File: src/rtl/operand_skid_stage.sv
// operand_skid_stage
//   Decode-to-execute skid stage. Buffers up to DEPTH uops in a small FIFO while
//   execute stalls. Register operands are read as a uop moves into the output
//   register. Same-cycle writebacks are forwarded, and the held operands are
//   refreshed while the output is stalled.
//
// Ports
//   clk, rst                         clock, synchronous active-high reset
//   flush                            drop every buffered and output uop
//   u_valid/u_stall/u_payload/u_rs*  upstream uop handshake and fields
//   d_valid/d_stall/d_payload/d_rs*  downstream uop handshake and fields
//   d_rs1_val, d_rs2_val             resolved source operands of the output uop
//   rf_raddr*/rf_rdata*              combinational register-file read port
//   wb_en/wb_rd/wb_data              writeback bus, used for forwarding
module operand_skid_stage #(
    parameter int PAYLOAD_W  = 32,
    parameter int XLEN       = 32,
    parameter int REG_ADDR_W = 5,
    parameter int DEPTH      = 2,
    parameter bit ZERO_REG   = 1'b1
) (
    input  logic                  clk,
    input  logic                  rst,
    input  logic                  flush,
    input  logic                  u_valid,
    output logic                  u_stall,
    input  logic [PAYLOAD_W-1:0]  u_payload,
    input  logic [REG_ADDR_W-1:0] u_rs1,
    input  logic [REG_ADDR_W-1:0] u_rs2,
    output logic                  d_valid,
    input  logic                  d_stall,
    output logic [PAYLOAD_W-1:0]  d_payload,
    output logic [REG_ADDR_W-1:0] d_rs1,
    output logic [REG_ADDR_W-1:0] d_rs2,
    output logic [XLEN-1:0]       d_rs1_val,
    output logic [XLEN-1:0]       d_rs2_val,
    output logic [REG_ADDR_W-1:0] rf_raddr0,
    output logic [REG_ADDR_W-1:0] rf_raddr1,
    input  logic [XLEN-1:0]       rf_rdata0,
    input  logic [XLEN-1:0]       rf_rdata1,
    input  logic                  wb_en,
    input  logic [REG_ADDR_W-1:0] wb_rd,
    input  logic [XLEN-1:0]       wb_data
);

    localparam int PTR_W = (DEPTH > 1) ? $clog2(DEPTH) : 1;
    localparam int CNT_W = $clog2(DEPTH + 1);

    logic [PAYLOAD_W-1:0]  fifoPayload [DEPTH];
    logic [REG_ADDR_W-1:0] fifoRs1     [DEPTH];
    logic [REG_ADDR_W-1:0] fifoRs2     [DEPTH];
    logic [PTR_W-1:0]      headPtr;
    logic [PTR_W-1:0]      tailPtr;
    logic [CNT_W-1:0]      count;

    logic                  fifoNonEmpty;
    logic                  ld;
    logic                  accept;
    logic                  pop;
    logic                  bypass;
    logic                  push;
    logic [PAYLOAD_W-1:0]  selPayload;
    logic [REG_ADDR_W-1:0] selRs1;
    logic [REG_ADDR_W-1:0] selRs2;
    logic [XLEN-1:0]       rs1Operand;
    logic [XLEN-1:0]       rs2Operand;
    logic                  refreshRs1;
    logic                  refreshRs2;

    function automatic logic [PTR_W-1:0] nextPtr(input logic [PTR_W-1:0] p);
        return (p == PTR_W'(DEPTH - 1)) ? '0 : p + PTR_W'(1);
    endfunction

    // Stall depends only on the registered count, so neither u_valid nor
    // d_stall has a combinational path to it.
    assign u_stall = (count == CNT_W'(DEPTH));

    always_comb begin
        fifoNonEmpty = (count != '0);
        ld           = !d_valid || !d_stall;
        accept       = u_valid && !u_stall;
        pop          = ld && fifoNonEmpty;
        // An accepted uop bypasses the FIFO only when nothing older is waiting.
        bypass       = ld && !fifoNonEmpty && accept;
        push         = accept && !bypass;

        selPayload   = fifoNonEmpty ? fifoPayload[headPtr] : u_payload;
        selRs1       = fifoNonEmpty ? fifoRs1[headPtr]     : u_rs1;
        selRs2       = fifoNonEmpty ? fifoRs2[headPtr]     : u_rs2;

        if (ZERO_REG && selRs1 == '0)          rs1Operand = '0;
        else if (wb_en && wb_rd == selRs1)     rs1Operand = wb_data;
        else                                   rs1Operand = rf_rdata0;

        if (ZERO_REG && selRs2 == '0)          rs2Operand = '0;
        else if (wb_en && wb_rd == selRs2)     rs2Operand = wb_data;
        else                                   rs2Operand = rf_rdata1;

        refreshRs1   = wb_en && (wb_rd == d_rs1) && !(ZERO_REG && d_rs1 == '0);
        refreshRs2   = wb_en && (wb_rd == d_rs2) && !(ZERO_REG && d_rs2 == '0);
    end

    assign rf_raddr0 = selRs1;
    assign rf_raddr1 = selRs2;

    // Storage needs no reset: entries are only read below the count.
    always_ff @(posedge clk) begin
        if (push) begin
            fifoPayload[tailPtr] <= u_payload;
            fifoRs1[tailPtr]     <= u_rs1;
            fifoRs2[tailPtr]     <= u_rs2;
        end
    end

    always_ff @(posedge clk) begin
        if (rst) begin
            count     <= '0;
            headPtr   <= '0;
            tailPtr   <= '0;
            d_valid   <= 1'b0;
            d_payload <= '0;
            d_rs1     <= '0;
            d_rs2     <= '0;
            d_rs1_val <= '0;
            d_rs2_val <= '0;
        end else if (flush) begin
            // Output data registers are left as-is; only validity is dropped.
            count   <= '0;
            headPtr <= '0;
            tailPtr <= '0;
            d_valid <= 1'b0;
        end else begin
            if (ld) begin
                if (pop || bypass) begin
                    d_valid   <= 1'b1;
                    d_payload <= selPayload;
                    d_rs1     <= selRs1;
                    d_rs2     <= selRs2;
                    d_rs1_val <= rs1Operand;
                    d_rs2_val <= rs2Operand;
                end else begin
                    d_valid <= 1'b0;
                end
            end else begin
                // Held uop: keep operands in step with writebacks that land on it.
                if (refreshRs1) d_rs1_val <= wb_data;
                if (refreshRs2) d_rs2_val <= wb_data;
            end

            if (pop)  headPtr <= nextPtr(headPtr);
            if (push) tailPtr <= nextPtr(tailPtr);

            if (push && !pop)      count <= count + CNT_W'(1);
            else if (pop && !push) count <= count - CNT_W'(1);
        end
    end

endmodule

File: config.mk
export PLATFORM = ihp-sg13g2
export DESIGN_NAME = operand_skid_stage
export DESIGN_NICKNAME = d
export VERILOG_FILES = /design/src/rtl/operand_skid_stage.sv
export SDC_FILE = /design/constraint.sdc
export NUM_CORES = 1
export LEC_CHECK = 0
export BUFFER_PORTS_ARGS = -buffer_cell sg13g2_buf_2
export CORE_ASPECT_RATIO = 0.9
export CORE_MARGIN = 20
export CORE_UTILIZATION = 56
export CTS_CLUSTER_DIAMETER = 150
export CTS_CLUSTER_SIZE = 6
export DETAILED_ROUTE_END_ITERATION = 10
export PLACE_DENSITY = 0.81
export SYNTH_ARGS = -nofsm -noshare
export SYNTH_HDL_FRONTEND = slang
export SYNTH_SLANG_ARGS = --single-unit
File: constraint.sdc
create_clock -name clk -period 1.95 [get_ports clk]
set_input_delay 0.2925 -clock clk [delete_from_list [all_inputs] [get_ports clk]]
set_output_delay 0.2925 -clock clk [all_outputs]
set_load 0.02 [all_outputs]
==> qor.yml, run 1 <==
global_routing:
  grt_first_pass_wirelength_um: 76100
  antenna_found_initial: 0
  grt_max_degree: 17
  grt-ovfl-total: 0
  grt_pass1_vias: 10800
  gr-usage-all-layers_pct: 12.2
place:
  routabilityCongestion: 0.581
  dp_hpwl_um: 40000
  port-buffer-count: 266
  post-place-ws_ns: 0.0630
clock_network:
  cts_hold_buf: 0
  clock-root-buffer: "buf_8"
  cts_max_level: 5
  cts_buffer_depth: 3
  cts_buffers: 49
  numClockSinks: 196
  clock_latency_ns: 0.37
  cts_tree: "done"
  clkSlewWorstSetupHoldPaths_ns: 0.03
run_status:
  status: "finished with violations"
  violations: "fanout limit"
synthesis:
  ys_seq_area_share_pct: 47.3
  ys_ff_latch: 196
  syn_area_per_cell_um2: 17.1
  synth_ff_type: "dfrbpq_1"
  yosysUniqueCellTypes: 30
  yosys_warnings: 1
  synthesis.area_mm2: 0.0203
  syn_inst: 1189
sta:
  fin_setup_tns_ns: 0
  finalCriticalPeriod_ns: 1.83
  fin_crit_sh_pct: 93.9
  timing.fmax_ghz: 0.546
  holdWs_ns: 0.0956
  hold_violations: 0
  fin_ws_ns: 0.118
  max_slew_margin_pct: 87.5
  setup_violations: 0
  worst-slew-pin-transition_ns: 0.312
  rsz0062_at_grt: "false"
  finClkSkew_ns: 0.00724
  drv_fanout: 1
  drv_slew: 0
detailed_routing:
  finalWirelength_um: 50600
  ant_nets: 0
  remaining_drc_errors: 0
  wl_per_cell_um: 28.7
  vias: 10900
  vias_per_cell: 6.20
  first_iter_violations: 783
  dr.pass1.iters: 5
die:
  std_cell_rows: 47
  die_area_mm2: 0.0531
  die_h_um: 221
  core_area_mm2: 0.0356
  start_util_pct: 57.1
  n_tap_cell: 0
  die_x_um: 241
  io_pins: 267
critical_path:
  cp.arrival_ns: 2.05
  worst-setup-path-type: "register to register"
  critPathLaunchType: "register"
  end_kind: "register"
  cp_data_required_time_ns: 2.17
  critPathMaxFanout: 8
  ff2ff_path_depth: 8
power_and_ir_drop:
  power_density_mw_per_mm2: 431
  ir_drop_mv: 10.6
  finalPower_uw: 11200
  leakagePower_uw: 0.784
layout:
  area_growth_pct: 27.7
  layout_commonest_cell: "buf_2"
  antenna_cells: 0
  fin_nets: 1908
  fin_util_pct: 73.0
  fillCellCount: 1577
  layout_common_cells: "286 x buf_2, 196 x dfrbpq_1, 196 x tiehi"
  drive_above_1_share_pct: 21.4
job:
  maxCapViolations: 0
hold_path:
  hold_path_class: "primary input to register"
  hold_path_depth: 2
cell families (layout without fill, tap and decap cells):
| family | count (synthesis) | count (layout) | synth area share (%) |
|---|---|---|---|
| buffers and inverters | 176 | 553 | 8.41 |
| xor gates and xnor gates | 21 | 21 | 1.50 |
| AOI/OAI and AO/OA | 437 | 437 | 23.0 |
| muxes | 104 | 104 | 9.37 |
| other | 1 | 196 | 0.0357 |
| DFF | 196 | 196 | 47.3 |
| and+or+nand+nor | 254 | 254 | 10.5 |
cell usage after synthesis (6+ instances only):
master	n	area, um2
nand2_1	124	900
buf_1	76	552
inv_1	36	196
xor2_1	11	160
nor2b_1	34	308
buf_8	6	142
mux2_2	9	180
a21oi_1	141	1280
a221oi_1	128	1860
mux2_1	95	1720
buf_16	6	272
buf_4	14	203
o21ai_1	167	1520
dfrbpq_1	196	9600
buf_2	38	345
nor3_1	69	626
xnor2_1	10	145
sequential cells by signal, indices dropped and copies added, names as in the netlist, named ones only:
register	count
fifoRs1	10
headPtr	1
fifoPayload	64
d_rs1	5
tailPtr	1
d_rs2_val	32
d_rs1_val	32
count	2
d_payload	32
d_rs2	5
d_valid	1
fifoRs2	10
power breakdown:
part | switching [uW] | internal [uW]
Clock | 1260 | 2440
Combinational | 783 | 609
Sequential | 140 | 5950
what timing repair did:
| item | CTS | global route |
|---|---|---|
| setup buffers | 0 | 4 |
| endpoints found under the setup margin | 0 | 21 |
| resized for setup | 0 | 5 |
path summary, 6_finish.rpt:
check,startpoint,to,slack (ns)
worst min-delay path,flush,tailPtr,0.1
worst max register to register,register,d_rs1_val[9],0.12
worst max-delay path,register,d_rs1_val[9],0.12
worst min register to register,d_payload[17],d_payload[17],0.29
critical path, cell delays in order (launching register included):
cell and delay [ns]:
dfrbpq_1 0.25, buf_4 0.18, mux2_1 0.17, mux2_2 0.17, xnor2_1 0.14, and4_2 0.34
buf_4 0.17, a221oi_1 0.09, a221oi_1 0.17
per-stage QoR:
stage,instances,instance area [um2]
global placement,1704,24400
floorplan,1384,21700
global route,1761,25900
CTS,1757,25900
detailed placement,1704,24400
finish,1761,25900
area by class of cell:
type / count / area, um2 / share of cell area (%)
Tie cell: 196 / 1420 / 5.48
Clock inverter: 4 / 21.8 / 0.0839
Timing Repair Buffer: 464 / 4190 / 16.1
Inverter: 36 / 196 / 0.755
Sequential cell: 196 / 9600 / 37.0
Clock buffer: 49 / 1500 / 5.80
Multi-Input combinational cell: 816 / 9010 / 34.7
per-layer routing:
layer	wire, um	global-route usage [%]	vias up	share of wire (%)
Metal5	13	0	-	0.026
Metal4	2680	0.439	2	5.3
Metal2	26100	30.9	5007	52
Metal3	21800	18.7	437	43
Metal1	-	-	5466	-
Power figures use the tool's default switching activity.
==> run 2: changes to the inputs <==
--- a/config.mk
+++ b/config.mk
@@ -6,7 +6,7 @@
 export NUM_CORES = 1
 export LEC_CHECK = 0
 export BUFFER_PORTS_ARGS = -buffer_cell sg13g2_buf_2
-export CORE_ASPECT_RATIO = 0.9
+export CORE_ASPECT_RATIO = 2
 export CORE_MARGIN = 20
 export CORE_UTILIZATION = 56
 export CTS_CLUSTER_DIAMETER = 150
==> qor.yml, run 2 (same netlist as run 1, synthesis figures left out) <==
critical_path:
  cpMostUsedCell: "buf_2"
  end_kind: "register"
  critPathSlowestCell: "dfrbpq_1"
  worstReg2RegEnd: "d_rs1_val[19]"
  critPathMaxFanout: 8  # unchanged
  cp_cell_sequence: "nor2_2, buf_1, mux2_2, xnor2_1, nand4_1, buf_4, buf_2, buf_2, o21ai_1, a221oi_1"
  worst-setup-path-type: "register to register"
  cp.arrival_ns: 2.09  # +0.04 ns
  path_buf_inv: 4  # +2
  r2r-start: "count[0]"
  cp_data_required_time_ns: 2.19  # +0.02 ns
  r2r_setup_slack_ns: 0.1  # -0.02 ns
  critical_path.top_delay_family: "buffers and inverters"
  critical-path-max-stage-delay_ns: 0.23  # -0.11 ns
  ff2ff_path_depth: 10  # +2
  critPathLaunchType: "register"
layout:
  layout_common_cells: "296 x buf_2, 196 x dfrbpq_1, 196 x tiehi"
  largest_register_ffs: 64  # unchanged
  fin_cells: 1770  # +0.51%
  fin_nets: 1917  # +0.47%
  top_register: "fifoPayload"
  antenna_cells: 0  # unchanged
  fin_util_pct: 73.0  # about the same
  layout_commonest_cell: "buf_2"
  area_growth_pct: 27.8  # about the same
  drive_above_1_share_pct: 21.4  # -0.052 points
  fillCellCount: 1595  # +1.1%
global_routing:
  antenna_found_initial: 0  # unchanged
  gr-usage-all-layers_pct: 12.3  # +0.16 points
  grt-ovfl-total: 0  # unchanged
  grt_first_pass_wirelength_um: 76000  # about the same
  grt_pass1_vias: 10900  # +0.53%
  grt_max_degree: 17  # unchanged
hold_path:
  min-delay-start: "rf_rdata0[7]"
  hold_end: "d_rs1_val[7]"
  hold_path_class: "primary input to register"
  hold_path_depth: 3  # +1
detailed_routing:
  remaining_drc_errors: 0  # unchanged
  vias: 11000  # +0.61%
  wl_per_cell_um: 28.3  # -1.6%
  vias_per_cell: 6.20  # +0.10%
  first_iter_violations: 821  # +4.9%
  highest_layer: "Metal5"
  ant_nets: 0  # unchanged
  wl_metal4_um: 3730  # +39%
  finalWirelength_um: 50000  # -1.1%
  dr.pass1.iters: 5  # unchanged
  metal3_length_um: 20700  # -5.0%
  wirelength_metal2_um: 25600  # -2.1%
sta:
  finClkSkew_ns: 0.0139  # +0.00671 ns
  finalCriticalPeriod_ns: 1.85  # +0.0197 ns
  drv_slew: 0  # unchanged
  rsz0062_at_grt: "false"
  max_slew_margin_pct: 87.0  # -0.52 points
  hold_violations: 0  # unchanged
  fin_setup_tns_ns: 0  # unchanged
  holdWs_ns: 0.101  # +0.00580 ns
  fin_ws_ns: 0.0987  # -0.0197 ns
  timing.fmax_ghz: 0.540  # -1.1%
  fin_crit_sh_pct: 94.9  # +1.0 points
  worst-slew-pin-transition_ns: 0.325  # +0.0130 ns
  setup_violations: 0  # unchanged
  drv_fanout: 1  # unchanged
clock_network:
  cts_tree: "done"
  clock_latency_ns: 0.38  # about the same
  numClockSinks: 196  # unchanged
  cts_max_level: 5  # unchanged
  cts_buffers: 49  # unchanged
  cts_hold_buf: 0  # unchanged
  clkSlewWorstSetupHoldPaths_ns: 0.03  # about the same
  cts_buffer_depth: 3  # unchanged
  clock-root-buffer: "buf_8"
die:
  io_pins: 267  # unchanged
  die_area_mm2: 0.0540  # +1.7%
  die_h_um: 309  # +40%
  start_util_pct: 57.1  # about the same
  n_tap_cell: 0  # unchanged
  core_area_mm2: 0.0356  # about the same
  std_cell_rows: 70  # +49%
  die_x_um: 175  # -27%
place:
  post-place-ws_ns: 0.0562  # -0.00683 ns
  numPlacedInstances: 1712  # +0.47%
  port-buffer-count: 266  # unchanged
  dp_hpwl_um: 40600  # +1.4%
  routabilityCongestion: 0.563  # -3.1%
run_status:
  violations: "fanout limit"
  status: "finished with violations"
job:
  maxCapViolations: 0  # unchanged
power_and_ir_drop:
  power_density_mw_per_mm2: 430  # -0.25%
  ir_drop_mv: 7.54  # -29%
  leakagePower_uw: 0.780  # -0.50%
run 2: worst register-to-register path, stage delays in order (launching register included):
cell      delay [ns]
dfrbpq_1        0.23
nor2_2          0.13
buf_1           0.14
mux2_2          0.23
xnor2_1         0.16
nand4_1         0.21
buf_4           0.16
buf_2           0.12
buf_2           0.13
o21ai_1         0.13
a221oi_1        0.09
run 2: final cells by class:
type	instances	area, um2	share of cell area (%)
clock buffers	49	1500	5.79
flip-flops and latches	196	9600	37.0
tie cells	196	1420	5.48
clock inverters	4	21.8	0.0839
inverters	36	196	0.755
repair buffers	473	4210	16.2
multi-input cells	816	9000	34.7
run 2: metal layers:
layer   track usage (%)  up-vias
Metal1                -     5488
Metal2             32.5     4970
Metal5                0        -
Metal3             17.6      517
Metal4             1.22        4
run 2: worst max path at each step:
stage	start	cells after the start	slack [ns]	to
detailed placement	count[1]	8	0.06	d_rs1_val[22]
floorplan	count[1]	10	0.48	d_rs1_val[10]
finish	count[0]	10	0.1	d_rs1_val[19]
CTS	count[1]	8	0.03	d_rs1_val[22]
global route	count[1]	10	0.008	d_rs1_val[19]
global placement	count[1]	9	0.11	d_rs2_val[25]
run 2: timing repair:
action | in CTS | in global routing
setup buffers | 0 | 5
endpoints found under the setup margin | 0 | 22
gates resized for setup | 0 | 4
run 2: power breakdown:
part | internal [uW] | switching, uW
registers | 5950 | 146
logic | 607 | 770
clock network | 2440 | 1250
run 2: stage by stage:
step	cell area, um2	total power (uW)
6_report	26000	11200
3_3_place_gp	24400	7440
5_1_grt	26000	11500
3_5_place_dp	24400	7480
4_1_cts	25900	11200
2_1_floorplan	21700	6970
==> run 3: changes to the inputs <==
--- a/config.mk
+++ b/config.mk
@@ -12,7 +12,7 @@
 export CTS_CLUSTER_DIAMETER = 150
 export CTS_CLUSTER_SIZE = 6
 export DETAILED_ROUTE_END_ITERATION = 10
-export PLACE_DENSITY = 0.81
+export PLACE_DENSITY = 0.83
 export SYNTH_ARGS = -nofsm -noshare
 export SYNTH_HDL_FRONTEND = slang
 export SYNTH_SLANG_ARGS = --single-unit
==> qor.yml, run 3 (same netlist as run 1, synthesis figures left out) <==
layout:
  layout_commonest_cell: "buf_2"
  top_register: "fifoPayload"
  multi_input_area_mm2: 0.00901  # +0.10%
  antenna_cells: 0  # unchanged
  regArea_mm2: 0.00960  # about the same
  fin_util_pct: 73.1  # +0.097 points
  fillCellCount: 1563  # -2.0%
  design_area_mm2: 0.0260  # +0.13%
  layout_common_cells: "302 x buf_2, 196 x tiehi, 195 x dfrbpq_1"
  drive_above_1_share_pct: 22.0  # +0.67 points
  fin_nets: 1913  # -0.21%
  largest_register_ffs: 64  # unchanged
  area_growth_pct: 27.9
place:
  post-place-ws_ns: -0.0486  # -0.105 ns
  dp_hpwl_um: 41000  # +1.0%
  routabilityCongestion: 0.577  # +2.6%
  dpl-instance-area_mm2: 0.0244  # about the same
  port-buffer-count: 266  # unchanged
sta:
  fin_setup_tns_ns: 0  # unchanged
  rsz0062_at_grt: "false"
  finalCriticalPeriod_ns: 1.85  # +0.0000396 ns
  timing.fmax_ghz: 0.540  # about the same
  worst-slew-pin-transition_ns: 0.351  # +0.0257 ns
  setup_violations: 0  # unchanged
  fin_crit_sh_pct: 94.9  # about the same
  fin_ws_ns: 0.0987  # -0.0000396 ns
  finClkSkew_ns: 0.0125  # -0.00144 ns
  max_slew_margin_pct: 86.0  # -1.0 points
  drv_slew: 0  # unchanged
  drv_fanout: 1  # unchanged
  hold_violations: 0  # unchanged
detailed_routing:
  dr.pass1.iters: 5  # unchanged
  remaining_drc_errors: 0  # unchanged
  ant_nets: 0  # unchanged
  wl_per_cell_um: 28.7  # +1.6%
  first_iter_violations: 1050  # +28%
  vias_per_cell: 6.25  # +0.70%
  finalWirelength_um: 50700  # +1.4%
  vias: 11000  # +0.47%
clock_network:
  numClockSinks: 196  # unchanged
  cts_hold_buf: 0  # unchanged
  clkSlewWorstSetupHoldPaths_ns: 0.03  # about the same
  clock_latency_ns: 0.38  # about the same
  clock-root-buffer: "buf_8"
  cts_buffer_depth: 3  # unchanged
  cts_tree: "done"
  cts_buffers: 49  # unchanged
  cts_max_level: 5  # unchanged
global_routing:
  grt_pass1_vias: 10900  # -0.39%
  grt_first_pass_wirelength_um: 76400  # +0.52%
  gr-usage-all-layers_pct: 12.4  # +0.068 points
  grt_max_degree: 17  # unchanged
  grt-ovfl-total: 0  # unchanged
  antenna_found_initial: 0  # unchanged
run_status:
  status: "finished with violations"
  violations: "fanout limit"
die:
  die_h_um: 309  # unchanged
  std_cell_rows: 70  # unchanged
  io_pins: 267  # unchanged
  die_x_um: 175  # unchanged
  core_area_mm2: 0.0356  # unchanged
  n_tap_cell: 0  # unchanged
  start_util_pct: 57.1  # unchanged
  die_area_mm2: 0.0540  # unchanged
hold_path:
  hold_path_class: "primary input to register"
power_and_ir_drop:
  power_density_mw_per_mm2: 431  # +0.12%
  ir_drop_mv: 10.4  # +38%
  leakagePower_uw: 0.786  # +0.72%
critical_path:
  cp_data_required_time_ns: 2.17  # -0.02 ns
  critPathMaxFanout: 8  # unchanged
  critPathLaunchType: "register"
  worst-setup-path-type: "register to register"
  cp.arrival_ns: 2.07  # -0.02 ns
  end_kind: "register"
job:
  maxCapViolations: 0  # unchanged
==> run 3: per-stage QoR <==
stage / hold slack, ns / power (uW) / instances
finish: 0.0973 / 11200 / 1766
global route: 0.0550 / 11500 / 1766
CTS: 0.0526 / 11200 / 1762
detailed placement: 0.292 / 7500 / 1708
global placement: 0.287 / 7440 / 1706
floorplan: 0.297 / 6970 / 1384
==> run 3: routing by layer <==
metal   global-route usage (%)  routed length, um
Metal4                   0.929               3320
Metal2                    33.4              26500
Metal5                       0                 28
Metal3                    17.4              20800
==> run 3: what timing repair did <==
| action | in CTS | in global routing |
|---|---|---|
| resized for setup | 1 | 4 |
| pin swaps | 2 | 2 |
| endpoints found under the setup margin | 4 | 26 |
| setup buffers | 1 | 4 |
| cloned | 0 | 0 |
==> run 3: final timing paths <==
check                start             to  slack, ns  cells past startpoint
max reg2reg       count[1]  d_rs2_val[23]        0.1                      9
min reg2reg  d_payload[26]  d_payload[26]       0.30                      2
max               count[1]  d_rs2_val[23]        0.1                      9
min                    rst       d_rs1[2]        0.1                      2
==> run 3: critical path: stages (launching register included) <==
cell and delay, ns:
dfrbpq_1 0.24, nor2_2 0.15, buf_8 0.13, mux2_2 0.22
xnor2_1 0.16, and4_2 0.23, buf_1 0.15, buf_2 0.16
a221oi_1 0.10, a221oi_1 0.16
==> run 3: power breakdown <==
group	switching [uW]	internal, uW
combinational	782	611
sequential	150	5950
clock	1260	2440
total	2190	9000
==> run 3: layout make-up <==
type	count	share of cell area, %
Clock inverter	4	0.0838
Multi-Input combinational cell	816	34.7
Sequential cell	196	36.9
Clock buffer	49	5.79
Timing Repair Buffer	469	16.3
Inverter	36	0.754
Tie cell	196	5.47
